===== src/rtl/mips_multicycle_ctrl.sv =====
// mips_multicycle_ctrl: multicycle sequencing controller for the MIPS_32 datapath.
// The controller sequences each instruction over 3 to 5 cycles. One shared memory
// port uses a mem_ready handshake. The controller also counts retired instructions
// and traps on unknown opcodes.
// Ports:
//   clk_i, rst_i          clock and synchronous active-high reset
//   run_i                 fetch enable (sampled in FETCH only)
//   opcode_i, zero_i      instr[31:26] from IR, ALU zero flag
//   mem_ready_i           memory completed the current access this cycle
//   pc_write_o .. pc_src_o  datapath controls (Moore decode of state, gated by
//                         run/mem_ready in FETCH and by zero in BRANCH)
//   state_o               current state encoding
//   illegal_o             sticky trap flag
//   retired_o             retired-instruction counter (wraps)
module mips_multicycle_ctrl #(
  parameter int unsigned CNT_W = 32
) (
  input  logic             clk_i,
  input  logic             rst_i,
  input  logic             run_i,
  input  logic [5:0]       opcode_i,
  input  logic             zero_i,
  input  logic             mem_ready_i,
  output logic             pc_write_o,
  output logic             ir_write_o,
  output logic             iord_o,
  output logic             mem_read_o,
  output logic             mem_write_o,
  output logic             reg_write_o,
  output logic             reg_dst_o,
  output logic             mem_to_reg_o,
  output logic             alu_src_a_o,
  output logic [1:0]       alu_src_b_o,
  output logic [1:0]       alu_op_o,
  output logic [1:0]       pc_src_o,
  output logic [3:0]       state_o,
  output logic             illegal_o,
  output logic [CNT_W-1:0] retired_o
);

  typedef enum logic [3:0] {
    S_FETCH    = 4'd0,
    S_DECODE   = 4'd1,
    S_MEM_ADDR = 4'd2,
    S_MEM_RD   = 4'd3,
    S_WB_MEM   = 4'd4,
    S_MEM_WR   = 4'd5,
    S_EXEC_R   = 4'd6,
    S_WB_R     = 4'd7,
    S_EXEC_I   = 4'd8,
    S_WB_I     = 4'd9,
    S_BRANCH   = 4'd10,
    S_JUMP     = 4'd11,
    S_TRAP     = 4'd12
  } state_e;

  localparam logic [5:0] OP_RTYPE = 6'h00;
  localparam logic [5:0] OP_J     = 6'h02;
  localparam logic [5:0] OP_BEQ   = 6'h04;
  localparam logic [5:0] OP_BNE   = 6'h05;
  localparam logic [5:0] OP_ADDI  = 6'h08;
  localparam logic [5:0] OP_LW    = 6'h23;
  localparam logic [5:0] OP_SW    = 6'h2B;

  state_e             state_q, state_d;
  logic [CNT_W-1:0]   retired_q;
  logic               illegal_q;
  logic               retire;

  // Next-state and retirement decode
  always_comb begin
    state_d = state_q;
    retire  = 1'b0;
    unique case (state_q)
      S_FETCH:    if (run_i && mem_ready_i) state_d = S_DECODE;
      S_DECODE: begin
        unique case (opcode_i)
          OP_LW, OP_SW:   state_d = S_MEM_ADDR;
          OP_RTYPE:       state_d = S_EXEC_R;
          OP_ADDI:        state_d = S_EXEC_I;
          OP_BEQ, OP_BNE: state_d = S_BRANCH;
          OP_J:           state_d = S_JUMP;
          default:        state_d = S_TRAP;
        endcase
      end
      // Opcode is held in the IR, so it is still valid here
      S_MEM_ADDR: state_d = (opcode_i == OP_SW) ? S_MEM_WR : S_MEM_RD;
      S_MEM_RD:   if (mem_ready_i) state_d = S_WB_MEM;
      S_MEM_WR: begin
        if (mem_ready_i) begin
          state_d = S_FETCH;
          retire  = 1'b1;
        end
      end
      S_EXEC_R:   state_d = S_WB_R;
      S_EXEC_I:   state_d = S_WB_I;
      S_WB_MEM, S_WB_R, S_WB_I, S_BRANCH, S_JUMP: begin
        state_d = S_FETCH;
        retire  = 1'b1;
      end
      S_TRAP:     state_d = S_TRAP;
      default:    state_d = S_FETCH;
    endcase
  end

  // State, counter and sticky trap registers; reset aborts with no retirement
  always_ff @(posedge clk_i) begin
    if (rst_i) begin
      state_q   <= S_FETCH;
      retired_q <= '0;
      illegal_q <= 1'b0;
    end else begin
      state_q <= state_d;
      if (retire) retired_q <= retired_q + CNT_W'(1);
      if (state_d == S_TRAP) illegal_q <= 1'b1;
    end
  end

  // Datapath control decode
  always_comb begin
    pc_write_o   = 1'b0;
    ir_write_o   = 1'b0;
    iord_o       = 1'b0;
    mem_read_o   = 1'b0;
    mem_write_o  = 1'b0;
    reg_write_o  = 1'b0;
    reg_dst_o    = 1'b0;
    mem_to_reg_o = 1'b0;
    alu_src_a_o  = 1'b0;
    alu_src_b_o  = 2'd0;
    alu_op_o     = 2'd0;
    pc_src_o     = 2'd0;
    unique case (state_q)
      S_FETCH: begin
        if (run_i) begin
          mem_read_o  = 1'b1;
          alu_src_b_o = 2'd1;
          // PC <- PC+4 only when the instruction word actually arrives
          ir_write_o  = mem_ready_i;
          pc_write_o  = mem_ready_i;
        end
      end
      S_DECODE:   alu_src_b_o = 2'd3;
      S_MEM_ADDR: begin
        alu_src_a_o = 1'b1;
        alu_src_b_o = 2'd2;
      end
      S_MEM_RD: begin
        mem_read_o = 1'b1;
        iord_o     = 1'b1;
      end
      S_WB_MEM: begin
        reg_write_o  = 1'b1;
        mem_to_reg_o = 1'b1;
      end
      S_MEM_WR: begin
        mem_write_o = 1'b1;
        iord_o      = 1'b1;
      end
      S_EXEC_R: begin
        alu_src_a_o = 1'b1;
        alu_op_o    = 2'd2;
      end
      S_WB_R: begin
        reg_write_o = 1'b1;
        reg_dst_o   = 1'b1;
      end
      S_EXEC_I: begin
        alu_src_a_o = 1'b1;
        alu_src_b_o = 2'd2;
      end
      S_WB_I:     reg_write_o = 1'b1;
      S_BRANCH: begin
        alu_src_a_o = 1'b1;
        alu_op_o    = 2'd1;
        pc_src_o    = 2'd1;
        pc_write_o  = (opcode_i == OP_BNE) ? ~zero_i : zero_i;
      end
      S_JUMP: begin
        pc_write_o = 1'b1;
        pc_src_o   = 2'd2;
      end
      default: ;
    endcase
  end

  assign state_o   = state_q;
  assign illegal_o = illegal_q;
  assign retired_o = retired_q;

endmodule


===== config.mk =====
export PLATFORM = asap7
export DESIGN_NAME = mips_multicycle_ctrl
export DESIGN_NICKNAME = d
export VERILOG_FILES = /design/src/rtl/mips_multicycle_ctrl.sv
export SDC_FILE = /design/constraint.sdc
export NUM_CORES = 1
export LEC_CHECK = 0
export BUFFER_PORTS_ARGS = -buffer_cell BUFx2_ASAP7_75t_R
export CAP_MARGIN = 20
export CELL_PAD_IN_SITES_DETAIL_PLACEMENT = 1
export CELL_PAD_IN_SITES_GLOBAL_PLACEMENT = 1
export CORE_MARGIN = 3
export CORE_UTILIZATION = 45
export CORNER = WC
export DETAILED_ROUTE_END_ITERATION = 12
export PLACE_DENSITY = 0.89
export SLEW_MARGIN = 20
export SYNTH_ARGS = -nofsm -noshare
export SYNTH_HDL_FRONTEND = slang
export SYNTH_SLANG_ARGS = --single-unit
export TNS_END_PERCENT = 10

===== constraint.sdc =====
# times in ps, capacitances in fF
create_clock -name clk_i -period 1220 [get_ports clk_i]
set_input_delay 61 -clock clk_i [delete_from_list [all_inputs] [get_ports clk_i]]
set_output_delay 61 -clock clk_i [all_outputs]
set_load 2 [all_outputs]

==> results of run 1 <==
## registers in the layout, summed over array words and instances (netlist names)
| signal | flops |
|---|---|
| state_o | 4 |
| illegal_o | 1 |
| retired_o | 32 |
## final cells by class
| cell class | count | area share (%) |
|---|---|---|
| multi-input cells | 194 | 50.6 |
| repair buffers | 64 | 11.5 |
| clock inverters | 1 | 0.180 |
| inverters | 47 | 5.15 |
| clock buffers | 7 | 1.37 |
| flip-flops and latches | 37 | 26.7 |
| well taps | 62 | 4.47 |
## worst register-to-register path: cells and delay by family (launching register included)
kind,cells,stage delay [ps]
buffers and inverters,1,123
DFF,1,157
and+or+nand+nor,3,172
AOI/OAI and AO/OA,2,178
## layout by cell type (no fill, tap or decap), drive strengths merged
master   n
AND2    30
AND3    20
AND4     2
AND5     3
AO21    13
AO211    1
AO22     1
AO31     1
AOI21    3
BUF     71
DFFHQN  37
INV     48
NAND2   12
NAND3    1
NOR2     6
NOR3     1
OA21     4
OA211    4
OAI21    4
OR2     10
OR3     26
OR4     18
OR5      9
XNOR2   25
## stage by stage
stage / hold WS (ps) / instance area (um^2) / util [%] / setup slack, ps
finish: 19.9 / 40.5 / 55.3 / 573
floorplan: 52.3 / 34.9 / - / 772
detailed placement: 93.1 / 39.8 / 54.3 / 585
CTS: 20.1 / 40.5 / 55.3 / 582
global placement: 92.1 / 39.8 / 54.3 / 593
global route: 18.8 / 40.5 / 55.3 / 556
## routing by layer
layer	wire length [um]	track usage (%)	part of all wire, %	up-vias
M7	0	0	0	-
M6	0	0	0	0
M5	44	1.76	5.1	0
M4	93	2.30	11	43
M3	426	9.99	50	130
M2	294	9.03	34	1439
M1	-	-	-	1073
## how the worst max path moves through the flow
| stage | startpoint | endpoint | cells past startpoint |
|---|---|---|---|
| detailed placement | state_o[0]$_SDFF_PP0_ | retired_o[7]$_SDFFE_PP0P_ | 6 |
| floorplan | retired_o[3]$_SDFFE_PP0P_ | retired_o[23]$_SDFFE_PP0P_ | 6 |
| global placement | state_o[0]$_SDFF_PP0_ | retired_o[7]$_SDFFE_PP0P_ | 6 |
| global route | state_o[0]$_SDFF_PP0_ | retired_o[7]$_SDFFE_PP0P_ | 6 |
| CTS | state_o[0]$_SDFF_PP0_ | retired_o[7]$_SDFFE_PP0P_ | 6 |
| finish | state_o[0]$_SDFF_PP0_ | retired_o[7]$_SDFFE_PP0P_ | 6 |
## power breakdown
part	total (mW)	switching, mW	leakage [nW]	internal, mW
clock	0.0148	0.00947	8.60	0.00534
sequential	0.0297	0.00103	93.0	0.0286
combinational	0.0101	0.00501	479	0.00465
total	0.0547	0.0155	581	0.0386
## synth_stat cells, drive strengths merged
master  count  share of area (%)
OR3        26                6.5
DFFHQN     37                 31
AND4        2               0.59
AND2       30                7.7
OR4        18                5.3
AND5        3                1.0
XNOR2      25                 12
OR2        10                2.5
AO21       13                3.3
NOR3        1               0.46
OA211       4                1.3
AO31        1               0.67
OAI21       4                1.3
OA21        4                1.2
OR5         9                3.0
AO22        1               0.38
AOI21       3                1.0
INV        47                6.0
NAND3       1               0.46
BUF        17                4.3
AO211       1               0.67
NAND2      12                3.0
NOR2        6                1.5
AND3       20                5.1
## cells by family after synthesis
kind of cell,count (synthesis),synth area share (%)
AOI/OAI and AO/OA,31,9.82
and+or+nand+nor,138,37.1
xor gates and xnor gates,25,11.9
DFF,37,30.9
buffers and inverters,64,10.3
## repair_timing
item,in CTS,in global routing
setup buffers,0,0
resized for setup,0,0
setup endpoints to repair,0,0
endpoints found under the hold margin,1,0
hold buffers,1,0
==> qor_table.md, run 1 <==
| Stage | Item | Reported |
| --- | --- | --- |
| cells and area | Antenna diode instance count | 0 |
| synth | Average size of a mapped cell | 0.118 um^2 |
| cts | Deepest level of the CTS H-tree | 2 |
| die | Die X-Extent | 14.8 um |
| timing | Total negative slack for setup checks | 0 ps |
| cts | Clk slew on worst S/H paths | 51 ps |
| cts | Deepest clock path buffer count | 2 |
| hold path | Hold Path Sink | state_o[1]$_SDFF_PP0_ |
| worst setup path | R2r worst-path depth | 6 |
| worst setup path | Maximum fanout count along the critical path | 19 |
| worst setup path | Cell Chain, Critical Path | INVx1 > AO31x2 > AO21x1 > OR4x1 > OR4x1 > AND3x2 |
| grt | Overflow after GRT | 0 |
| synth | Post-synth net total | 306 |
| die | Die outline height | 14.8 um |
| worst setup path | Req. time, crit path | 1280 ps |
| timing | Finish-stage setup viols | 0 |
| drt | Post-DR wirelength/cell | 2.08 um |
| grt | Global-route wire length before repair | 1340 um |
| drt | Number of nets with antenna violations after routing | 0 |
| worst setup path | Reg2Reg Capture Point | retired_o[7]$_SDFFE_PP0P_ |
| grt | Pin count of the biggest net entering global routing | 28 |
| worst setup path | Peak per-stage delay on the critical path | 157 ps |
| timing | Count of endpoints failing hold in the final timing report | 0 |
| placed design | Post-placement cell count | 403 |
| cells and area | Count of placed standard cells in the final layout, fillers left out | 412 |
| placed design | Final weighted congestion in routability-driven placement | 0.538 |
| placed design | Total half-perimeter wirelength after legalization and detailed placement | 695 um |
| worst setup path | Setup crit end kind | register |
| die | Number of rows created at floorplan | 31 |
| drt | DRC violations left | 0 |
| cts | Clock sinks | 37 |
| worst setup path | Dominant cell type by count on the critical path | OR4x1 |
| worst setup path | Register-to-register setup slack | 573 ps |
| synth | Number of instances in the synthesized netlist | 295 |
| hold path | Cell depth of the worst hold path | 3 |
| drt | Number of violations reported at the end of detailed-routing iteration 0 | 49 |
| cells and area | Layout cell share with drive strength beyond 1 | 40.3% |
| hold path | Hold Crit Start | opcode_i[4] |
| grt | Via count of the first global-routing pass | 2,698 |
| drt | Pre-Repair DR Iteration Count | 4 |
| worst setup path | Crit path DAT | 707 ps |
| outcome | Outcome | complete, no violations |
| cells and area | Number of nets in the finished design | 360 |
| cts | Root Buffer Master | BUFx2 |
| pwr | Post-route total power | 54.7 uW |
| drt | Total Routed Length | 858 um |
| die | Initial standard-cell utilization of the core | 47.6% |
| timing | Time the worst path needs with I/O delays and setup | 647 ps |
| synth | Number of synthesized register bits | 37 |
| pwr | Highest ir drop seen on vdd | 0.000428 V |
| cells and area | Multi-input gate area | 20.5 um^2 |
| drt | Via-to-Cell Ratio | 6.52 |
| synth | Number of synthesis warnings | 1 |
| cells and area | Reg area | 10.8 um^2 |
| synth | Part of the Yosys area used for sequential elements | 30.9% |
| die | Die area | 219 um^2 |
| cts | CTS tree | built |
| timing | Post-Route Skew | 8.32 ps |
| grt | Global Route Usage Sum | 4.77% |
| cts | Total CTS buffers | 5 |
| cts | Latest clock arrival within the worst-skew pair | 80 ps |
| cells and area | Area growth from synthesis to layout | 16.1% |
| worst setup path | Startpoint of the lowest-slack register-to-register path | state_o[0]$_SDFF_PP0_ |
| die | IO Pins | 63 |
| synth | Distinct cells, synth | 30 |
| hold path | Worst hold path class | input port to register |
| timing | Slew Limit Fails | 0 |
| placed design | Number of buffer cells added on primary ports | 62 |
| die | Core Region | 73.2 um^2 |
| timing | Fraction of the cycle the final worst path needs | 53.0% |
| pwr | Ratio of total power to cell area | 1350 nW/um^2 |
| worst setup path | Family of cells with the greatest summed delay on the critical path | compound AO/OA/AOI/OAI gates |
| synth | Post-synthesis cell area | 34.9 um^2 |
| worst setup path | CP Launch Type | register |
| worst setup path | Cell type of the slowest stage on the worst timing path | DFFHQNx1 |
| timing | Setup repair after global routing missed its margin | no |
| timing | Slew at the pin closest to its max-slew limit | 218 ps |
| timing | Remaining max-slew budget at the tightest pin | 31.7% |
| worst setup path | Critical path type | register to register |
| run | Max_cap viols | 0 |
| worst setup path | CP Buf/Inv Count | 1 |
| timing | Maximum clock frequency | 1550 MHz |
| pwr | Leakage dissipation | 581 nW |
| cells and area | Count of fill cells added during filler insertion | 566 |
| drt | Vias after detailed routing | 2,685 |
(Power assumes the default switching activity.)
==> inputs of run 2 (changes only) <==
--- a/config.mk
+++ b/config.mk
@@ -10,10 +10,10 @@
 export CELL_PAD_IN_SITES_DETAIL_PLACEMENT = 1
 export CELL_PAD_IN_SITES_GLOBAL_PLACEMENT = 1
 export CORE_MARGIN = 3
-export CORE_UTILIZATION = 45
+export CORE_UTILIZATION = 38
 export CORNER = WC
 export DETAILED_ROUTE_END_ITERATION = 12
-export PLACE_DENSITY = 0.89
+export PLACE_DENSITY = 0.8
 export SLEW_MARGIN = 20
 export SYNTH_ARGS = -nofsm -noshare
 export SYNTH_HDL_FRONTEND = slang
==> constraint.sdc (replaced) <==
# times in ps, capacitances in fF
create_clock -name clk_i -period 530 [get_ports clk_i]
set_input_delay 26.5 -clock clk_i [delete_from_list [all_inputs] [get_ports clk_i]]
set_output_delay 26.5 -clock clk_i [all_outputs]
set_load 2 [all_outputs]
==> qor_table.md, run 2 (same netlist as run 1, synthesis figures left out) <==
| Stage | Item | Reported | vs previous |
| --- | --- | --- | --- |
| outcome | Outcome | complete, no violations |  |
| drt | DRC violations left | 0 | unchanged |
| cells and area | Most common cell after layout, fill and taps aside | BUFx2 |  |
| worst setup path | Setup crit end kind | primary output |  |
| grt | Pin count of the biggest net entering global routing | 28 | unchanged |
| cts | Deepest clock path buffer count | 2 | unchanged |
| drt | Pre-Repair DR Iteration Count | 4 | unchanged |
| drt | Sum of routed wire segments on M2 | 325 um | +11% |
| drt | Routed wire length on M3 | 389 um | -8.7% |
| run | Max_cap viols | 0 | unchanged |
| worst setup path | Critical path type | register to primary output |  |
| drt | Post-DR wirelength/cell | 2.00 um | -4.0% |
| grt | Global-route wire length before repair | 1350 um | +0.75% |
| timing | Finish-stage setup viols | 0 | unchanged |
| pwr | Ratio of total power to cell area | 2990 nW/um^2 | +120% |
| grt | Global Route Usage Sum | 4.22% | -0.55 points |
| drt | Total Routed Length | 854 um | -0.47% |
| hold path | Worst hold path class | input port to register |  |
| die | Die area | 243 um^2 | +11% |
| timing | Time the worst path needs with I/O delays and setup | 497 ps |  |
| cells and area | Largest register FFs | 32 | unchanged |
| timing | Total negative slack for setup checks | 0 ps | unchanged |
| timing | Remaining max-slew budget at the tightest pin | 57.5% | +26 points |
| cells and area | Area growth from synthesis to layout | 18.6% |  |
| drt | Via-to-Cell Ratio | 6.32 | -3.0% |
| cells and area | Number of nets in the finished design | 370 | +2.8% |
| placed design | Total half-perimeter wirelength after legalization and detailed placement | 703 um | +1.1% |
| timing | Post-Route Skew | 8.21 ps | -0.111 ps |
| placed design | Final weighted congestion in routability-driven placement | 0.535 | -0.47% |
| timing | Slew at the pin closest to its max-slew limit | 136 ps | -82.3 ps |
| pwr | Highest ir drop seen on vdd | 0.000966 V | +130% |
| placed design | Placement Cell Area | 40.6 um^2 | +2.0% |
| die | Number of rows created at floorplan | 34 | +9.7% |
| cells and area | Layout cell share with drive strength beyond 1 | 42.3% | +2.1 points |
| cells and area | Commonest non-fill, non-tap cells in the layout | BUFx2, INVx1, DFFHQNx1, AND2x2, OR3x1 |  |
| worst setup path | Startpoint of the lowest-slack register-to-register path | retired_o[1]$_SDFFE_PP0P_ |  |
| worst setup path | Cell type of the slowest stage on the worst timing path | DFFHQNx1 |  |
| worst setup path | R2r worst-path depth | 5 | -1 |
| cts | Latest clock arrival within the worst-skew pair | 78 ps | -2 ps |
| cells and area | Antenna diode instance count | 0 | unchanged |
| worst setup path | Crit path DAT | 471 ps | -236 ps |
| worst setup path | Dominant cell type by count on the critical path | BUFx2 |  |
| placed design | Number of buffer cells added on primary ports | 62 | unchanged |
| grt | Overflow after GRT | 0 | unchanged |
| cells and area | Count of placed standard cells in the final layout, fillers left out | 427 | +3.6% |
| placed design | Post-placement cell count | 417 | +3.5% |
| die | Initial standard-cell utilization of the core | 40.0% | -7.7 points |
| hold path | Cell depth of the worst hold path | 4 | +1 |
| cts | Deepest level of the CTS H-tree | 2 | unchanged |
| cts | CTS tree | built |  |
| cts | Root Buffer Master | BUFx2 |  |
| cells and area | Final Cell Area | 41.3 um^2 | +2.2% |
| worst setup path | Req. time, crit path | 503 ps | -776 ps |
| drt | Vias after detailed routing | 2,699 | +0.52% |
| cells and area | Final cell utilization of the core | 47.4% | -7.9 points |
| hold path | Hold Crit Start | opcode_i[4] |  |
| die | Die X-Extent | 15.6 um | +5.2% |
| worst setup path | Register-to-register setup slack | 48 ps | -525 ps |
| worst setup path | Peak per-stage delay on the critical path | 106 ps | -51 ps |
| worst setup path | Reg2Reg Capture Point | retired_o[25]$_SDFFE_PP0P_ |  |
| die | IO Pins | 63 | unchanged |
| cts | Total CTS buffers | 5 | unchanged |
| timing | Maximum clock frequency | 2010 MHz |  |
| cts | Clk slew on worst S/H paths | 50 ps | about the same |
| die | Die outline height | 15.6 um | +5.2% |
| grt | Via count of the first global-routing pass | 2,663 | -1.3% |
| worst setup path | Cell Chain, Critical Path | BUFx2 > INVx2 > NAND2x1 > AOI21x1 > AO21x1 > AND2x2 > BUFx2 |  |
| drt | M4 WL | 116 um | +25% |
| timing | Count of endpoints failing hold in the final timing report | 0 | unchanged |
| hold path | Hold Path Sink | state_o[1]$_SDFF_PP0_ |  |
| worst setup path | CP Launch Type | register |  |
| drt | Number of violations reported at the end of detailed-routing iteration 0 | 72 | +47% |
| worst setup path | Maximum fanout count along the critical path | 16 | -3 |
| cts | Clock sinks | 37 | unchanged |
| timing | Fraction of the cycle the final worst path needs | 93.8% |  |
| timing | Slew Limit Fails | 0 | unchanged |
| timing | Setup repair after global routing missed its margin | no |  |
| drt | Number of nets with antenna violations after routing | 0 | unchanged |
| pwr | Leakage dissipation | 597 nW | +2.7% |
| die | Core Region | 87.2 um^2 | +19% |
-- run 2: changes by cell type in the layout (fill, tap and decap cells not counted), sizes merged --
cell and delta:
BUF +10, INV -1
-- run 2: worst max path at each step --
stage | to | startpoint | depth (start not counted)
finish | alu_src_b_o[1] | state_o[1]$_SDFF_PP0_ | 7
detailed placement | retired_o[25]$_SDFFE_PP0P_ | retired_o[1]$_SDFFE_PP0P_ | 5
global placement | retired_o[25]$_SDFFE_PP0P_ | retired_o[1]$_SDFFE_PP0P_ | 5
floorplan | retired_o[23]$_SDFFE_PP0P_ | retired_o[3]$_SDFFE_PP0P_ | 6
global route | alu_src_b_o[1] | state_o[1]$_SDFF_PP0_ | 7
CTS | alu_src_b_o[1] | state_o[1]$_SDFF_PP0_ | 7
-- run 2: final cells by class --
type	instances	area [um^2]
multi-input combinational	194	20.5
inverter	47	2.11
timing repair buffer	74	5.41
fill	650	45.9
clock buffer	7	0.554
sequential	37	10.8
tap	68	1.98
-- run 2: what timing repair did --
| action | in CTS | in global routing |
|---|---|---|
| setup endpoints to repair | 0 | 1 |
| hold buffers | 3 | 0 |
| setup buffers | 0 | 0 |
| hold endpoints to repair | 3 | 0 |
| resized for setup | 0 | 1 |
-- run 2: worst max-delay path, delay by kind of cell (launching register included) --
kind                   cells  cell delay, ps
AO/OA/AOI/OAI              2              63
AND/OR/NAND/NOR            2              71
buffers and inverters      3             151
flip-flops                 1             106
-- run 2: report_power, final --
| group | switching, mW | internal (mW) |
|---|---|---|
| Sequential | 0.000831 | 0.0658 |
| Combinational | 0.0132 | 0.0113 |
| Clock | 0.0202 | 0.0117 |
-- run 2: metal layers --
metal | share of wire [%] | up-vias | GRT usage (%)
M1 | - | 1096 | -
M2 | 38 | 1441 | 8.30
M3 | 46 | 133 | 8.21
M4 | 14 | 29 | 3.02
M5 | 2.7 | 0 | 1.04
M6 | 0 | 0 | 0
M7 | 0 | - | 0
-- run 2: through the flow --
stage / hold slack [ps] / power (mW) / setup WS (ps)
floorplan: 17.8 / 0.0891 / 82.1
finish: 12.8 / 0.124 / 32.9
global placement: 54.5 / 0.0945 / 59.3
detailed placement: 57.1 / 0.0947 / 56.8
CTS: 10.1 / 0.125 / 4.03
global route: 10.7 / 0.128 / 3.00
==> inputs of run 3 (changes only) <==
--- a/config.mk
+++ b/config.mk
@@ -12,8 +12,9 @@
 export CORE_MARGIN = 3
 export CORE_UTILIZATION = 38
 export CORNER = WC
+export CTS_CLUSTER_DIAMETER = 40
 export DETAILED_ROUTE_END_ITERATION = 12
-export PLACE_DENSITY = 0.8
+export PLACE_DENSITY = 0.84
 export SLEW_MARGIN = 20
 export SYNTH_ARGS = -nofsm -noshare
 export SYNTH_HDL_FRONTEND = slang
==> qor_table.md, run 3 (same netlist as run 1, synthesis figures left out) <==
| Stage | Item | Reported | vs previous |
| --- | --- | --- | --- |
| outcome | Outcome | complete, no violations |  |
| timing | Time the worst path needs with I/O delays and setup | 503 ps | +6.05 ps |
| worst setup path | CP Launch Type | register |  |
| placed design | Placement Cell Area | 40.5 um^2 | -0.11% |
| pwr | Highest ir drop seen on vdd | 0.00110 V | +14% |
| timing | Slew Limit Fails | 0 | unchanged |
| placed design | Total half-perimeter wirelength after legalization and detailed placement | 714 um | +1.6% |
| drt | DRC violations left | 0 | unchanged |
| cells and area | Largest register FFs | 32 | unchanged |
| timing | Setup repair after global routing missed its margin | no |  |
| cts | Total CTS buffers | 5 | unchanged |
| timing | Remaining max-slew budget at the tightest pin | 49.6% | -7.9 points |
| worst setup path | Maximum fanout count along the critical path | 16 | unchanged |
| placed design | Post-placement cell count | 416 | -0.24% |
| grt | Pin count of the biggest net entering global routing | 19 | -32% |
| cts | Deepest clock path buffer count | 2 | unchanged |
| cells and area | Count of fill cells added during filler insertion | 627 | -3.5% |
| run | Max_cap viols | 0 | unchanged |
| worst setup path | Cell Chain, Critical Path | BUFx3 > INVx1 > NAND2x1 > AOI21x1 > AO21x1 > AND2x2 > BUFx2 |  |
| worst setup path | R2r worst-path depth | 7 | +2 |
| cells and area | Area growth from synthesis to layout | 18.7% |  |
| worst setup path | Crit path DAT | 477 ps | +6 ps |
| die | Core Region | 87.2 um^2 | unchanged |
| cts | Clk slew on worst S/H paths | 53 ps | +3 ps |
| cells and area | Reg area | 10.8 um^2 | unchanged |
| die | Die outline height | 15.6 um | unchanged |
| pwr | Leakage dissipation | 598 nW | +0.26% |
| worst setup path | Critical path type | register to primary output |  |
| pwr | Sequential Power Share | 52.3% | -1.7 points |
| timing | Fraction of the cycle the final worst path needs | 94.9% | +1.1 points |
| drt | Number of violations reported at the end of detailed-routing iteration 0 | 72 | unchanged |
| pwr | Ratio of total power to cell area | 3090 nW/um^2 | +3.3% |
| grt | Via count of the first global-routing pass | 2,708 | +1.7% |
| die | Die X-Extent | 15.6 um | unchanged |
| worst setup path | Req. time, crit path | 503 ps | about the same |
| drt | Number of nets with antenna violations after routing | 0 | unchanged |
| pwr | Switching share of total power | 27.8% | +0.13 points |
| die | Die area | 243 um^2 | unchanged |
| worst setup path | CP Depth | 7 | unchanged |
| grt | Global Route Usage Sum | 4.25% | +0.033 points |
| cells and area | Final cell utilization of the core | 47.4% | +0.050 points |
| timing | Slew at the pin closest to its max-slew limit | 161 ps | +25.3 ps |
| hold path | Cell depth of the worst hold path | 4 | unchanged |
| grt | Global-route wire length before repair | 1360 um | +0.67% |
| timing | Count of endpoints failing hold in the final timing report | 0 | unchanged |
| cells and area | Number of nets in the finished design | 369 | -0.27% |
| cts | Clock sinks | 37 | unchanged |
| timing | Maximum clock frequency | 1990 MHz | -1.2% |
| worst setup path | Cell type of the slowest stage on the worst timing path | DFFHQNx1 |  |
| cells and area | Final Cell Area | 41.4 um^2 | +0.11% |
| worst setup path | CP Buf/Inv Count | 3 | unchanged |
| cts | Latest clock arrival within the worst-skew pair | 80 ps | +2 ps |
| pwr | P_int | 91.6 uW | +3.2% |
| drt | Via-to-Cell Ratio | 6.37 | +0.72% |
| cts | Root Buffer Master | BUFx2 |  |
| drt | Post-DR wirelength/cell | 2.04 um | +1.8% |
| worst setup path | Peak per-stage delay on the critical path | 108 ps | +2 ps |
| timing | Total negative slack for setup checks | 0 ps | unchanged |
| cells and area | Layout cell share with drive strength beyond 1 | 41.6% | -0.72 points |
| placed design | Final weighted congestion in routability-driven placement | 0.544 | +1.7% |
| cells and area | Commonest non-fill, non-tap cells in the layout | BUFx2, INVx1, DFFHQNx1, AND2x2, OR3x1 |  |
| worst setup path | Setup crit end kind | primary output |  |
| pwr | Sw Pwr | 35.5 uW | +3.8% |
| die | Number of rows created at floorplan | 34 | unchanged |
| timing | Post-Route Skew | 7.74 ps | -0.471 ps |
| die | Initial standard-cell utilization of the core | 40.0% | unchanged |
| worst setup path | Family of cells with the greatest summed delay on the critical path | buffers and inverters |  |
| placed design | Number of buffer cells added on primary ports | 62 | unchanged |
| drt | Pre-Repair DR Iteration Count | 4 | unchanged |
| timing | Finish-stage setup viols | 0 | unchanged |
| cts | Setup bufs post-CTS | 0 | unchanged |
| drt | Vias after detailed routing | 2,712 | +0.48% |
| cts | CTS tree | built |  |
| cells and area | Most common cell after layout, fill and taps aside | BUFx2 |  |
| cells and area | Count of placed standard cells in the final layout, fillers left out | 426 | -0.23% |
| hold path | Worst hold path class | input port to register |  |
| cells and area | Multi-input gate area | 20.5 um^2 | unchanged |
| pwr | Combinational power share | 19.7% | -0.6 points |
| drt | Total Routed Length | 867 um | +1.5% |
| cells and area | Antenna diode instance count | 0 | unchanged |
| timing | Hold WS | 12.2 ps | -0.596 ps |
| grt | Overflow after GRT | 0 | unchanged |
| cts | Deepest level of the CTS H-tree | 2 | unchanged |
| die | IO Pins | 63 | unchanged |
| pwr | Power share of the clock group | 28.0% | +2.3 points |
run 3: path summary, 6_finish.rpt:
kind	startpoint	to	slack (ps)
setup / recovery	state_o[1]$_SDFF_PP0_	alu_src_b_o[1]	27
hold / removal	opcode_i[4]	state_o[1]$_SDFF_PP0_	12
setup reg to reg	state_o[2]$_SDFF_PP0_	retired_o[6]$_SDFFE_PP0P_	32
hold reg to reg	illegal_o$_SDFFE_PP0P_	illegal_o$_SDFFE_PP0P_	98
run 3: power by group through the flow:
stage	Combinational (mW)	Clock, mW	Sequential [mW]
4_1_cts	0.0255	0.0364	0.0668
3_3_place_gp	0.0250	0	0.0697
6_report	0.0252	0.0358	0.0668
3_5_place_dp	0.0252	0	0.0697
2_1_floorplan	0.0199	0	0.0692
5_1_grt	0.0268	0.0379	0.0669
run 3: worst register-to-register path: stages, from the launching register on:
cell	delay, ps
DFFHQNx1	122
AND2x4	57
AO21x1	40
AO21x1	75
BUFx3	63
OR3x1	51
XNOR2x2	44
AND2x2	27
run 3: routing by layer:
metal  vias to the layer above  routed length, um  track usage [%]
M1                        1095                  -                -
M2                        1464                316             8.03
M3                         126                406             8.44
M4                          27                127             3.27
M5                           0                 16            0.973
M6                           0                  0                0
M7                           -                  0                0
run 3: through the flow:
stage                     total power [mW]  setup WS, ps
after CTS                            0.129          19.0
final                                0.128          26.9
after global routing                 0.132          2.27
after global placement              0.0946          50.6
after detailed placement            0.0949          41.4
after floorplan                     0.0891          82.1
run 3: area by class of cell:
cell class	count	share of cell area, %
Multi-Input combinational cell	194	49.5
Sequential cell	37	26.1
Timing Repair Buffer	73	13.0
Inverter	47	5.04
Tap cell	68	4.79
Clock buffer	6	1.37
Clock inverter	1	0.176
run 3: what timing repair did:
item                                   CTS  global route
setup endpoints to repair                1             0
hold buffers                             3             0
endpoints found under the hold margin    3             0
gates resized for setup                  1             0
